--- config.mk ---
export PLATFORM = ihp-sg13g2
export DESIGN_NAME = fetch_redirect_ctrl_flat
export DESIGN_NICKNAME = d
export VERILOG_FILES = /design/src/rtl/fetch_redirect_ctrl_if.sv /design/src/rtl/fetch_redirect_ctrl.sv /design/src/flat_wrapper.sv
export SDC_FILE = /design/constraint.sdc
export NUM_CORES = 1
export LEC_CHECK = 0
export ABC_AREA = 1
export BUFFER_PORTS_ARGS = -buffer_cell sg13g2_buf_2
export CAP_MARGIN = 25
export CORE_UTILIZATION = 44
export CTS_CLUSTER_SIZE = 8
export DETAILED_ROUTE_END_ITERATION = 10
export HOLD_SLACK_MARGIN = 0.15
export PLACE_DENSITY_LB_ADDON = 0.25
export SYNTH_ARGS = -nofsm -noshare
export SYNTH_HDL_FRONTEND = slang
export SYNTH_SLANG_ARGS = --single-unit
--- constraint.sdc ---
create_clock -name clock -period 1.5 [get_ports clock]
set_input_delay 0.45 -clock clock [delete_from_list [all_inputs] [get_ports clock]]
set_output_delay 0.45 -clock clock [all_outputs]
set_load 0.01 [all_outputs]
--- src/rtl/fetch_redirect_ctrl_if.sv ---
// rtl/fetch_redirect_ctrl_if.sv - redirect request/response bundle between resolve, decode and fetch
interface fetch_redirect_ctrl_if #(
  parameter int XLEN = 32
);
  logic            br_req;
  logic [XLEN-1:0] br_target;
  logic            jal_req;
  logic            jal_is_jalr;
  logic [4:0]      jal_rs;
  logic [XLEN-1:0] jal_target;
  logic            issue_valid;
  logic [4:0]      issue_rd;
  logic            fetch_ready;
  logic            redirect_valid;
  logic [XLEN-1:0] redirect_pc;
  logic            flush;
  logic            stall_dec;
  logic            jal_grant;
  logic            busy;
  logic            misalign_trap;

  modport master (
    output br_req, br_target, jal_req, jal_is_jalr, jal_rs, jal_target,
           issue_valid, issue_rd, fetch_ready,
    input  redirect_valid, redirect_pc, flush, stall_dec, jal_grant, busy, misalign_trap
  );

  modport slave (
    input  br_req, br_target, jal_req, jal_is_jalr, jal_rs, jal_target,
           issue_valid, issue_rd, fetch_ready,
    output redirect_valid, redirect_pc, flush, stall_dec, jal_grant, busy, misalign_trap
  );
endinterface

--- src/rtl/fetch_redirect_ctrl.sv ---
// rtl/fetch_redirect_ctrl.sv - branch/JAL redirect arbiter, flush sequencer and JALR rs scoreboard
// Optional: define MISALIGN_TRAP_EN to redirect misaligned targets to TRAP_VEC.
module fetch_redirect_ctrl #(
  parameter int              XLEN         = 32,
  parameter int              FLUSH_CYCLES = 2,
  parameter int              SB_DEPTH     = 2,
  parameter logic [XLEN-1:0] TRAP_VEC     = 32'h0000_0010
) (
  input logic                  clock,
  input logic                  reset,
  fetch_redirect_ctrl_if.slave bus
);
  localparam int CW = (FLUSH_CYCLES > 1) ? $clog2(FLUSH_CYCLES) : 1;
  localparam logic [CW-1:0] CNT_LOAD = CW'(FLUSH_CYCLES - 1);

  typedef enum logic [1:0] {S_IDLE, S_REDIRECT, S_FLUSH} state_t;

  state_t          state, state_next;
  logic [CW-1:0]   cnt, cnt_next;
  logic [XLEN-1:0] pc, pc_next;
  logic [4:0]      sb [SB_DEPTH];
  logic [4:0]      sb_in;
  logic            rs_hit, hazard, busy, accept;
  logic [XLEN-1:0] sel_target;

  always_comb begin
    rs_hit = 1'b0;
    for (int i = 0; i < SB_DEPTH; i++) begin
      if (sb[i] == bus.jal_rs) rs_hit = 1'b1;
    end
  end

  assign busy       = (state != S_IDLE);
  assign hazard     = bus.jal_req && bus.jal_is_jalr && (bus.jal_rs != 5'd0) && rs_hit;
  assign accept     = bus.br_req || bus.jal_grant;
  assign sel_target = bus.br_req ? bus.br_target : bus.jal_target;

  assign bus.busy           = busy;
  assign bus.flush          = busy;
  assign bus.redirect_valid = (state == S_REDIRECT);
  assign bus.redirect_pc    = pc;
  assign bus.stall_dec      = busy || hazard;
  assign bus.jal_grant      = bus.jal_req && !bus.br_req && !busy && !hazard;

  // Stalled or squashed issues shift in x0 so a stale rd ages out within SB_DEPTH cycles.
  assign sb_in = (bus.issue_valid && !bus.flush && !bus.stall_dec) ? bus.issue_rd : 5'd0;

  always_ff @(posedge clock) begin
    if (reset) begin
      for (int i = 0; i < SB_DEPTH; i++) sb[i] <= 5'd0;
    end else begin
      sb[0] <= sb_in;
      for (int i = 1; i < SB_DEPTH; i++) sb[i] <= sb[i-1];
    end
  end

`ifdef MISALIGN_TRAP_EN
  logic trap_q, trap_next;
  assign trap_next = accept && (sel_target[1:0] != 2'b00);
  always_ff @(posedge clock) begin
    if (reset) trap_q <= 1'b0;
    else       trap_q <= trap_next;
  end
  assign bus.misalign_trap = trap_q;
`else
  logic unused_bits;
  assign unused_bits       = ^{TRAP_VEC, sel_target[1:0]};
  assign bus.misalign_trap = 1'b0;
`endif

  always_ff @(posedge clock) begin
    if (reset) begin
      state <= S_IDLE;
      cnt   <= '0;
      pc    <= '0;
    end else begin
      state <= state_next;
      cnt   <= cnt_next;
      pc    <= pc_next;
    end
  end

  // A branch always wins, even mid-redirect or mid-flush: it is the oldest instruction.
  always_comb begin
    state_next = state;
    cnt_next   = cnt;
    pc_next    = pc;
    if (accept) begin
      state_next = S_REDIRECT;
      cnt_next   = CNT_LOAD;
`ifdef MISALIGN_TRAP_EN
      if (sel_target[1:0] != 2'b00) pc_next = {TRAP_VEC[XLEN-1:2], 2'b00};
      else                          pc_next = {sel_target[XLEN-1:2], 2'b00};
`else
      pc_next = {sel_target[XLEN-1:2], 2'b00};
`endif
    end else begin
      case (state)
        S_REDIRECT: begin
          if (bus.fetch_ready) begin
            state_next = (FLUSH_CYCLES == 1) ? S_IDLE : S_FLUSH;
            cnt_next   = CNT_LOAD;
          end
        end
        S_FLUSH: begin
          if (cnt == '0) state_next = S_IDLE;
          else           cnt_next   = cnt - 1'b1;
        end
        default: ;
      endcase
    end
  end
endmodule

--- src/flat_wrapper.sv ---
// flat-port wrapper written by rule: the top's interface ports become plain ports
module fetch_redirect_ctrl_flat 
#(
  parameter int              XLEN         = 32,
  parameter int              FLUSH_CYCLES = 2,
  parameter int              SB_DEPTH     = 2,
  parameter logic [XLEN-1:0] TRAP_VEC     = 32'h0000_0010
)
  (clock, reset, bus_br_req, bus_br_target, bus_jal_req, bus_jal_is_jalr, bus_jal_rs, bus_jal_target, bus_issue_valid, bus_issue_rd, bus_fetch_ready, bus_redirect_valid, bus_redirect_pc, bus_flush, bus_stall_dec, bus_jal_grant, bus_busy, bus_misalign_trap);
  fetch_redirect_ctrl_if #(.XLEN(XLEN)) bus_i ();
  input logic clock;
  input logic reset;
  input wire logic [$bits(bus_i.br_req)-1:0] bus_br_req;
  input wire logic [$bits(bus_i.br_target)-1:0] bus_br_target;
  input wire logic [$bits(bus_i.jal_req)-1:0] bus_jal_req;
  input wire logic [$bits(bus_i.jal_is_jalr)-1:0] bus_jal_is_jalr;
  input wire logic [$bits(bus_i.jal_rs)-1:0] bus_jal_rs;
  input wire logic [$bits(bus_i.jal_target)-1:0] bus_jal_target;
  input wire logic [$bits(bus_i.issue_valid)-1:0] bus_issue_valid;
  input wire logic [$bits(bus_i.issue_rd)-1:0] bus_issue_rd;
  input wire logic [$bits(bus_i.fetch_ready)-1:0] bus_fetch_ready;
  output wire logic [$bits(bus_i.redirect_valid)-1:0] bus_redirect_valid;
  output wire logic [$bits(bus_i.redirect_pc)-1:0] bus_redirect_pc;
  output wire logic [$bits(bus_i.flush)-1:0] bus_flush;
  output wire logic [$bits(bus_i.stall_dec)-1:0] bus_stall_dec;
  output wire logic [$bits(bus_i.jal_grant)-1:0] bus_jal_grant;
  output wire logic [$bits(bus_i.busy)-1:0] bus_busy;
  output wire logic [$bits(bus_i.misalign_trap)-1:0] bus_misalign_trap;
  assign bus_i.br_req = bus_br_req;
  assign bus_i.br_target = bus_br_target;
  assign bus_i.jal_req = bus_jal_req;
  assign bus_i.jal_is_jalr = bus_jal_is_jalr;
  assign bus_i.jal_rs = bus_jal_rs;
  assign bus_i.jal_target = bus_jal_target;
  assign bus_i.issue_valid = bus_issue_valid;
  assign bus_i.issue_rd = bus_issue_rd;
  assign bus_i.fetch_ready = bus_fetch_ready;
  assign bus_redirect_valid = bus_i.redirect_valid;
  assign bus_redirect_pc = bus_i.redirect_pc;
  assign bus_flush = bus_i.flush;
  assign bus_stall_dec = bus_i.stall_dec;
  assign bus_jal_grant = bus_i.jal_grant;
  assign bus_busy = bus_i.busy;
  assign bus_misalign_trap = bus_i.misalign_trap;
  fetch_redirect_ctrl #(.XLEN(XLEN), .FLUSH_CYCLES(FLUSH_CYCLES), .SB_DEPTH(SB_DEPTH), .TRAP_VEC(TRAP_VEC)) u_core (.clock(clock), .reset(reset), .bus(bus_i));
endmodule
Word level (Yosys, flattened, before mapping) --
Memory sizes are Yosys's and may differ from the RTL's. Cells that the tools add are included.
Word-level totals: memories 1, memory bits (writable) 10, output and inout port bits 38, word-level logic and storage cells 55, register bits after elaboration 33, input port bits 81
Memories:
- u_core.sb | words 2, bits a word 5, rd ports 2, clocked after Yosys merged registers in 0, write ports 2, line fetch_redirect_ctrl.sv:21 | logic [4:0] sb [SB_DEPTH];
Operators by class: muxes and demuxes 17, reductions and logical operators 22, add/subtract/negate cells 1, bitwise gates (word level) 2, equality and inequality tests 8
Operators with widths (count):
- 32-bit two-way mux | 1
- 5-bit two-way mux | 3
- 5-bit == test | 2
- 1-bit two-way mux | 9
- 1-bit logical AND | 8
- 3-bit AND reduction | 2
- 5-bit nonzero test | 1
- 1-bit logical NOT | 4
- 2-bit two-way mux | 2
- 2-bit != test (second input constant) | 2
- 2-bit case mux with 2 select lines | 1
- 2-bit nonzero test | 2
- 3-bit by 2-bit != test with 1-bit output (second input constant) | 1
- 3-bit != test (second input constant) | 1
- 3-bit nonzero test | 1
- 2-bit by 1-bit == test with 1-bit output (second input constant) | 1
- 2-bit == test (second input constant) | 1
- 1-bit logical OR | 2
- 1-bit bitwise OR | 2
- 1-bit case mux with 2 select lines | 1
- 2-bit AND reduction | 1
- 2-bit OR reduction | 1
- 1-bit subtractor (second input constant) | 1

Longest topological paths before layout --
Gate-level depths: netlist of the first run. An unclocked memory read counts as a cell.
word-level depth 10, gate-level depth with buffers 12, mapped depth without buffers 10

Worst setup path before layout of the first run --
No wires, ideal clock.
path type input to output, start in bus_jal_rs[3], end out bus_jal_grant, arrival 1.093 ns, data required time 1.050 ns, path slack -0.043 ns, cell stages on the path 10, path buffers 2, cell sequence xnor2_1 nand2_1 nor2_1 nand2_1 nand2_1 nand2_1 nand3_1 buf_2 buf_2 nor2_1
On the way: longest elaborated chain between the ends 6, elaborated cells on any way between the ends 9, those cells by class 2 x eq/ne; 2 x mux; 5 x reduce/logical
Ends and longest elaborated chain:
- start: declaration | line flat_wrapper.sv:17 | input wire logic [$bits(bus_i.jal_rs)-1:0] bus_jal_rs;
- 5-bit == test | line fetch_redirect_ctrl.sv:29 | if (sb[i] == bus.jal_rs) rs_hit = 1'b1;
- 1-bit two-way mux (2 in series) | line fetch_redirect_ctrl.sv:29
- 1-bit logical AND * | line fetch_redirect_ctrl.sv:34 | assign hazard = bus.jal_req && bus.jal_is_jalr && (bus.jal_rs != 5'd0) && rs_hit;
- 1-bit logical NOT * | line fetch_redirect_ctrl.sv:43 | assign bus.jal_grant = bus.jal_req && !bus.br_req && !busy && !hazard;
- 1-bit logical AND * | line fetch_redirect_ctrl.sv:43
- end: declaration | line flat_wrapper.sv:26 | output wire logic [$bits(bus_i.jal_grant)-1:0] bus_jal_grant;
Mark *: on every way between the ends. The rest lies on a longest branch, timed or not.

Final worst setup path of the first run --
start in bus_jal_rs[1], end out bus_jal_grant
The elaborated chain is that of the path after synthesis.

==> results of run 1 <==
[layer usage]
| layer | vias to the layer above | wire length, microns | GRT usage |
|---|---|---|---|
| Metal2 | 1008 | 5810 | 0.202 |
| Metal5 | - | 3 | 0 |
| Metal3 | 46 | 4250 | 0.111 |
| Metal1 | 1384 | - | - |
| Metal4 | 2 | 147 | 0 |
[cells in the final DEF, fill, tap and decap left out, types with 5 or more instances in the layout]
| cell | instances |
|---|---|
| buf_2 | 114 |
| nand2_1 | 65 |
| dfrbpq_1 | 43 |
| tiehi | 43 |
| inv_1 | 41 |
| nor2b_1 | 40 |
| o21ai_1 | 33 |
| nand3_1 | 31 |
| nand2b_1 | 30 |
| buf_1 | 24 |
| buf_4 | 12 |
| xnor2_1 | 7 |
| nand2_2 | 6 |
| buf_8 | 6 |
| nor2_1 | 5 |
| buf_16 | 5 |
[timing repair]
| action | 4_1_cts | 5_1_grt |
|---|---|---|
| gates resized for setup | 13 | 10 |
| hold endpoints to repair | 0 | 0 |
| setup endpoints to repair | 2 | 35 |
| setup buffers | 3 | 4 |
| pin swaps | 12 | 6 |
| gates cloned | 0 | 0 |
| hold buffers | 0 | 0 |
[worst min path at each step]
| stage | end | depth (start not counted) | from |
|---|---|---|---|
| CTS | u_core.sb[0][7] | 1 | u_core.sb[0][2] |
| finish | u_core.sb[0][7] | 1 | u_core.sb[0][2] |
| global placement | u_core.sb[0][7] | 1 | u_core.sb[0][2] |
| floorplan | u_core.sb[0][5] | 1 | u_core.sb[0][0] |
| detailed placement | u_core.sb[0][5] | 1 | u_core.sb[0][0] |
| global route | u_core.sb[0][7] | 1 | u_core.sb[0][2] |
[flip-flops by register name, indices dropped and copies added, names as in the netlist]
signal and cells:
u_core.state 2, u_core.sb 10, u_core.cnt 1, u_core.bus.redirect_pc 30
[cells by family after synthesis]
kind of cell,count (synthesis),share of synthesized area
other,2,0.00321
and+or+nand+nor,184,0.339
buffers and inverters,60,0.0871
AOI/OAI and AO/OA,36,0.0723
DFF,43,0.466
xor gates and xnor gates,10,0.0321
[cell type report]
type                            instances  area [sq um]
Fill cell                             538          3460
Sequential cell                        43          2110
Multi-Input combinational cell        230          2030
Timing Repair Buffer                  152          1620
Tie cell                               46           334
Inverter                               36           196
Clock buffer                            9           131
Clock inverter                          5          27.2
[stage by stage]
stage	setup slack, ns	utilization	TNS (ns)	cells
global placement	-0.177	0.604	-5.14	501
floorplan	0.00181	-	0	379
detailed placement	-0.188	0.604	-4.98	501
finish	-0.0996	0.651	-0.177	521
CTS	-0.0777	0.640	-0.126	518
global route	-0.145	0.651	-1.28	521
[power groups by stage]
stage,sequential (mW),combinational [mW],clock (mW)
after detailed placement,1.68,0.435,0
after CTS,1.66,0.460,0.521
after global placement,1.68,0.426,0
final,1.66,0.473,0.500
after floorplan,1.69,0.228,0
after global routing,1.67,0.527,0.570
[worst max-delay path, delay by kind of cell]
family	cells	cell delay (ns)
simple gates	7	0.45
xor+xnor	1	0.09
buf+inv	2	0.15
==> impl_metrics.tcl, run 1 <==
set metrics [dict create \
    status "finished, violations left" \
    violations "setup timing" \
    cpPeakStageDelay_ns 0.14 \
    core-area_sq_um 9910 \
    grt_max_degree 9 \
    crit_fanout 3 \
    n_antenna_cell 0 \
    holdWs_ns 0.288 \
    clock_latency_ns 0.23 \
    crit_path_start_kind "input pin" \
    p_switching_uw 510 \
    port_buffers 111 \
    antenna_found_initial 0 \
    numCtsBuffers 9 \
    endpoint_kind "output pin" \
    fin_crit_ns 1.60 \
    max_slew_margin 0.903 \
    fin_nets 599 \
    cp-endpoint "bus_jal_grant" \
    r2r_end "u_core.bus.redirect_pc[21]" \
    layout_setup_ws_ns -0.0996 \
    crit_path_frequent_cell "nand2_2" \
    syn_area_per_cell_sq_um 13.5 \
    synth_common_cells "nand2_1 (70), dfrbpq_1 (43), nor2b_1 (40)" \
    vias 2440 \
    worstPathCellList "buf_16 > xnor2_1 > nand2_1 > nor2_2 > nand2_2 > nand2_2 > nand2_2 > nand3_1 > nor2_2 > buf_2" \
    ir_worst_vdd_mv 3.89 \
    rsz0062_at_grt "true" \
    drive_gt1_frac 0.280 \
    die_h_microns 136 \
    finalHoldViolations 0 \
    r2r_start "u_core.sb[0][1]" \
    seqPwrFrac 0.631 \
    drt_pass1_iterations 5 \
    leakage_nw 254 \
    antenna_left 0 \
    fin_worst_skew_ns 0.00676 \
    cp_data_required_time_ns 1.05 \
    design_area_sq_um 6450 \
    worst_pin_slew_ns 0.243 \
    synth-seq-cells 43 \
    synthTopCellsByArea "dfrbpq_1 (47%), nand2_1 (11%), nor2b_1 (8.0%)" \
    seq_area_frac_synth 0.466 \
    ios 119 \
    cellInternalPower_mw 2.13 \
    grt_overflow 0 \
    die-area_sq_um 18600 \
    critical_path_class "in -> out" \
    p_per_area_nw_per_um2 409 \
    syn-cell-area_sq_um 4520 \
    synth.distinct_cells 19 \
    synth_most_common_cell "nand2_1" \
    arrival_ns 1.15 \
    timing.final.crit_share 1.07 \
    crit_start "bus_jal_rs[1]" \
    p_total_mw 2.64 \
    clkTransAtPathRegs_ns 0.05 \
    netlist_instances 335 \
    drv_fanout 0 \
    clk_path_buf_depth 2 \
    cts-root-buf "buf_4" \
    setup_viol_count_final 2 \
    grt_pass1_wl_microns 15300 \
    h-tree-depth 3 \
    reg2regPathDepth 14 \
    grt_usage 0.0754 \
    slowest_stage "nand3_1" \
    place_congestion 0.534 \
    max_freq_ghz 0.625 \
    ys.flop_type "dfrbpq_1" \
    regToRegSetupSlack_ns 0.10 \
    post-dp-hpwl_microns 8060 \
    drv_cap 0 \
    start_util 0.456 \
    combPwrFrac 0.180 \
    die_w_microns 136 \
    synth_top_area_frac 0.466 \
    post_drt_wl_per_cell_microns 19.6 \
    drc_errors 0 \
    place_area_sq_um 5990 \
    min_path_type "reg -> reg" \
    p_clk_frac 0.190 \
    clock_sinks 43 \
    rows 26 \
    drt_iter0_markers 104 \
    yosysWarnings 1 \
    taps 0 \
    final_max_slew_viol_count 0 \
    wirelength_microns 10200 \
    via_per_inst 4.68 \
    swShare 0.193 \
    area_growth_pct 42.7 \
    cts_tree "done" \
    grt_pass1_vias 2480 \
    yosysTopAreaCell "dfrbpq_1" \
]
(Power assumes the default switching activity.)
==> inputs of run 2 (changes only) <==
--- a/config.mk
+++ b/config.mk
@@ -7,7 +7,7 @@
 export LEC_CHECK = 0
 export ABC_AREA = 1
 export BUFFER_PORTS_ARGS = -buffer_cell sg13g2_buf_2
-export CAP_MARGIN = 25
+export CORE_MARGIN = 17
 export CORE_UTILIZATION = 44
 export CTS_CLUSTER_SIZE = 8
 export DETAILED_ROUTE_END_ITERATION = 10
==> impl_metrics.tcl, run 2 (synthesis results as in run 1) <==
set metrics [dict create \
    grt_pass1_wl_microns 15200 \
    post-dp-hpwl_microns 8160 \
    r2r_start "u_core.sb[0][3]" \
    start_util 0.456 \
    violations "setup timing" \
    antenna_left 0 \
    finalHoldViolations 0 \
    wirelength_microns 10100 \
    worstPathCellList "buf_16 > xnor2_1 > nand2_1 > nor2_1 > nand2_1 > nand2_2 > nand2_2 > nand3_1 > nor2_2 > buf_2" \
    n_antenna_cell 0 \
    fin_worst_skew_ns 0.00595 \
    taps 0 \
    min_path_cells 1 \
    clkTransAtPathRegs_ns 0.04 \
    wl_metal3_microns 4080 \
    worst_path_dominant_cell_family "simple AND/OR/NAND/NOR gates" \
    p_switching_uw 506 \
    numCtsBuffers 9 \
    slowest_stage "nand3_1" \
    cts-root-buf "buf_4" \
    worst_pin_slew_ns 0.241 \
    leakage_nw 257 \
    final_cell_mix "buf_2 (110), nand2_1 (67), dfrbpq_1 (43), tiehi (43), inv_1 (41)" \
    setup_viol_count_final 2 \
    holdWs_ns 0.287 \
    clock_latency_ns 0.23 \
    seqPwrFrac 0.636 \
    combPwrFrac 0.173 \
    drt_pass1_iterations 4 \
    min_path_type "reg -> reg" \
    core-area_sq_um 9910 \
    grt_max_degree 9 \
    die_w_microns 135 \
    drt_iter0_markers 85 \
    crit_path_start_kind "input pin" \
    final_cells 515 \
    swShare 0.194 \
    die-area_sq_um 18300 \
    port_buffers 111 \
    drive_gt1_frac 0.266 \
    area_growth_pct 39.0 \
    cp.depth 10 \
    wl_metal2_microns 5750 \
    wl_metal4_microns 292 \
    ir_worst_vdd_mv 6.16 \
    grt_usage 0.0753 \
    die_h_microns 135 \
    grt_pass1_vias 2423 \
    layout_setup_ws_ns -0.108 \
    grt_overflow 0 \
    dp_slack_ns -0.233 \
    cp_data_required_time_ns 1.05 \
    rsz0062_at_grt "true" \
    cts_tree "done" \
    drc_errors 0 \
    rows 26 \
    final_common_cell "buf_2" \
    fin_crit_ns 1.61 \
    clk_path_buf_depth 2 \
    cp_num_buf_inv 2 \
    cellInternalPower_mw 2.11 \
    max_slew_margin 0.904 \
    ios 119 \
    fin_nets 593 \
    place_congestion 0.529 \
    hp-start "u_core.sb[0][2]" \
    crit_fanout 3 \
    timing.final.crit_share 1.07 \
    h-tree-depth 3 \
    drv_fanout 0 \
    status "finished, violations left" \
    clock_sinks 43 \
    critical_path_class "in -> out" \
    p_per_area_nw_per_um2 416 \
    reg2regPathDepth 14 \
    endpoint_kind "output pin" \
    arrival_ns 1.16 \
    max_freq_ghz 0.622 \
    crit_start "bus_jal_rs[2]" \
    largest_register_ffs 30 \
    post_drt_wl_per_cell_microns 19.7 \
    cpPeakStageDelay_ns 0.15 \
    final_max_slew_viol_count 0 \
    via_per_inst 4.62 \
    vias 2381 \
    drv_cap 0 \
    p_clk_frac 0.191 \
    antenna_found_initial 0 \
    dpl.cell_count 497 \
]
## run 2: worst paths after layout
path                                end  slack, ns
max reg2reg  u_core.bus.redirect_pc[15]       0.08
min reg2reg             u_core.sb[0][7]       0.29
min                     u_core.sb[0][7]       0.29
max                       bus_jal_grant      -0.11
## run 2: layout make-up
type                            count  area (sq um)
Inverter                           36           196
Fill cell                         571          3630
Multi-Input combinational cell    230          2020
Clock inverter                      5          27.2
Sequential cell                    43          2110
Clock buffer                        9           131
Timing Repair Buffer              146          1470
Tie cell                           46           334
## run 2: power groups by stage
stage | combinational (mW) | sequential [mW] | clock, mW
3_3_place_gp | 0.410 | 1.68 | 0
4_1_cts | 0.435 | 1.66 | 0.516
2_1_floorplan | 0.228 | 1.69 | 0
3_5_place_dp | 0.420 | 1.68 | 0
5_1_grt | 0.504 | 1.67 | 0.564
6_report | 0.451 | 1.66 | 0.500
## run 2: routing by layer
layer	GRT usage	part of all wire	up-vias
Metal1	-	-	1374
Metal2	0.202	0.57	966
Metal3	0.110	0.40	41
Metal4	0	0.029	0
Metal5	0	0	-
## run 2: timing repair
item | 4_1_cts | 5_1_grt
setup endpoints to repair | 2 | 35
gates resized for setup | 8 | 14
setup buffers | 3 | 2
hold buffers | 0 | 0
gates cloned | 0 | 0
pin swaps | 13 | 4
## run 2: stage by stage
step	util	area, sq um	power (mW)	TNS [ns]
after global routing	0.634	6280	2.73	-2.64
final	0.634	6280	2.61	-0.173
after detailed placement	0.594	5890	2.10	-6.46
after global placement	0.594	5890	2.09	-4.89
after CTS	0.623	6170	2.61	-0.190
after floorplan	-	4860	1.92	0
==> inputs of run 3 (changes only) <==
--- a/config.mk
+++ b/config.mk
@@ -5,7 +5,6 @@
 export SDC_FILE = /design/constraint.sdc
 export NUM_CORES = 1
 export LEC_CHECK = 0
-export ABC_AREA = 1
 export BUFFER_PORTS_ARGS = -buffer_cell sg13g2_buf_2
 export CORE_MARGIN = 17
 export CORE_UTILIZATION = 44
==> impl_metrics.tcl, run 3 <==
set metrics [dict create \
    n_antenna_cell 0 \
    cpPeakStageDelay_ns 0.14 \
    combPwrFrac 0.183 \
    final_cells 608 \
    antenna_found_initial 0 \
    yosysWarnings 1 \
    grt_max_degree 9 \
    fin_crit_ns 1.62 \
    via_per_inst 5.36 \
    fin_nets 686 \
    grt_pass1_wl_microns 20500 \
    start_util 0.464 \
    min_path_type "reg -> reg" \
    violations "setup timing" \
    timing.final.crit_share 1.08 \
    ios 119 \
    ys.flop_type "dfrbpq_1" \
    seqPwrFrac 0.623 \
    p_per_area_nw_per_um2 354 \
    max_freq_ghz 0.619 \
    worst_pin_slew_ns 0.178 \
    layout_setup_ws_ns -0.116 \
    clock_latency_ns 0.23 \
    ctsHoldBuffers 0 \
    netlist_instances 412 \
    vias 3260 \
    die_w_microns 149 \
    clk_path_buf_depth 2 \
    setup_viol_count_final 2 \
    syn-cell-area_sq_um 5830 \
    cp_num_buf_inv 3 \
    drc_errors 0 \
    h-tree-depth 3 \
    antenna_left 0 \
    endpoint_kind "output pin" \
    grt_usage 0.0802 \
    status "finished, violations left" \
    seq_area_frac_synth 0.361 \
    rows 29 \
    place_congestion 0.507 \
    worst_path_dominant_cell_family "buffers and inverters" \
    post_drt_wl_per_cell_microns 21.6 \
    critical_path_class "in -> out" \
    yosysTopAreaCell "dfrbpq_1" \
    fin_worst_skew_ns 0.00612 \
    drt_iter0_markers 231 \
    cts-root-buf "buf_4" \
    design_area_sq_um 7500 \
    cts_tree "done" \
    rsz0062_at_grt "true" \
    p_switching_uw 565 \
    port_buffers 111 \
    clock_sinks 43 \
    synthTopCellsByArea "dfrbpq_1 (36%), o21ai_1 (9.8%), or4_2 (7.3%)" \
    synth-seq-cells 43 \
    syn_area_per_cell_sq_um 14.2 \
    finalHoldViolations 0 \
    place_area_sq_um 7190 \
    arrival_ns 1.17 \
    crit_fanout 3 \
    drt_pass1_iterations 4 \
    p_clk_frac 0.194 \
    leakage_nw 351 \
    dpl.cell_count 591 \
    finalSetupTns_ns -0.226 \
    crit_path_start_kind "input pin" \
    synth_common_cells "inv_1 (63), o21ai_1 (63), dfrbpq_1 (43)" \
    slowest_stage "a22oi_1" \
    final_common_cell "buf_2" \
    wirelength_microns 13100 \
    cellInternalPower_mw 2.09 \
    cp_data_required_time_ns 1.05 \
    max_slew_margin 0.929 \
    die-area_sq_um 22200 \
    drv_fanout 0 \
    drv_cap 0 \
    synth.distinct_cells 26 \
    ir_worst_vdd_mv 9.06 \
    grt_overflow 0 \
    drive_gt1_frac 0.301 \
    clkTransAtPathRegs_ns 0.05 \
    core-area_sq_um 12600 \
    grt_pass1_vias 3261 \
    worstPathCellList "buf_8 > xor2_1 > nor3_1 > a22oi_1 > buf_2 > nor2_2 > nor2_2 > buf_2" \
    area_growth_pct 28.6 \
    die_h_microns 149 \
    final_max_slew_viol_count 0 \
    post-dp-hpwl_microns 10800 \
    numCtsBuffers 9 \
    largest_register_ffs 30 \
    synth_top_area_frac 0.361 \
    swShare 0.213 \
    final_cell_mix "buf_2 (124), inv_1 (68), o21ai_1 (63), dfrbpq_1 (43), tiehi (43)" \
    taps 0 \
]
-- run 3: cell count changes after synthesis, moves of 15 or more --
cell / delta
a21oi_1: +29
nor2b_1: -33
o21ai_1: +30
a22oi_1: +33
inv_1: +27
nand3_1: -31
or4_2: +26
buf_8: +15
nand2b_1: -28
nor2_1: +32
nand2_1: -63
and3_1: +30
-- run 3: power by group through the flow --
| stage | Combinational, mW | Clock [mW] | Sequential (mW) |
|---|---|---|---|
| after floorplan | 0.289 | 0 | 1.68 |
| after global placement | 0.450 | 0 | 1.67 |
| after detailed placement | 0.465 | 0 | 1.67 |
| after CTS | 0.482 | 0.526 | 1.65 |
| after global routing | 0.540 | 0.574 | 1.66 |
| final | 0.486 | 0.514 | 1.65 |
-- run 3: logic make-up after synthesis --
family          Yosys count  synth area share
compound gates          128             0.209
xor+xnor                 10            0.0249
buf+inv                 103             0.163
flops                    43             0.361
other cells               2           0.00249
simple gates            126             0.239
-- run 3: layout make-up --
cell class	instances	area [sq um]
Fill cell	736	5080
Multi-Input combinational cell	264	2780
Clock buffer	9	131
Inverter	63	343
Timing Repair Buffer	178	1780
Sequential cell	43	2110
Clock inverter	5	27.2
Tie cell	46	334
-- run 3: per-layer routing --
metal	up-vias	wire length (microns)	track usage
Metal2	1395	7180	0.208
Metal4	0	408	0.00144
Metal5	-	0	0
Metal1	1785	-	-
Metal3	80	5540	0.121
-- run 3: final timing paths --
| path | depth (start not counted) | slack (ns) | start | endpoint |
|---|---|---|---|---|
| setup reg to reg | 8 | 0.15 | u_core.sb[0][4] | u_core.bus.redirect_pc[28] |
| hold reg to reg | 1 | 0.28 | u_core.sb[0][1] | u_core.sb[0][6] |
| setup / recovery | 8 | -0.12 | bus_jal_rs[3] | bus_jal_grant |
| hold / removal | 1 | 0.28 | u_core.sb[0][1] | u_core.sb[0][6] |
-- run 3: stage by stage --
stage	hold WS, ns	setup slack (ns)	power (mW)	utilization
after floorplan	0.265	-0.0805	1.96	-
after global placement	0.272	-0.199	2.12	0.571
after detailed placement	0.272	-0.216	2.14	0.571
after CTS	0.281	-0.169	2.66	0.595
after global routing	0.298	-0.182	2.77	0.596
final	0.280	-0.116	2.65	0.596
-- run 3: what timing repair did --
action | in CTS | in global routing
pin swaps | 5 | 7
gates cloned | 0 | 0
setup buffers | 5 | 1
endpoints found under the setup margin | 2 | 31
gates resized for setup | 15 | 3
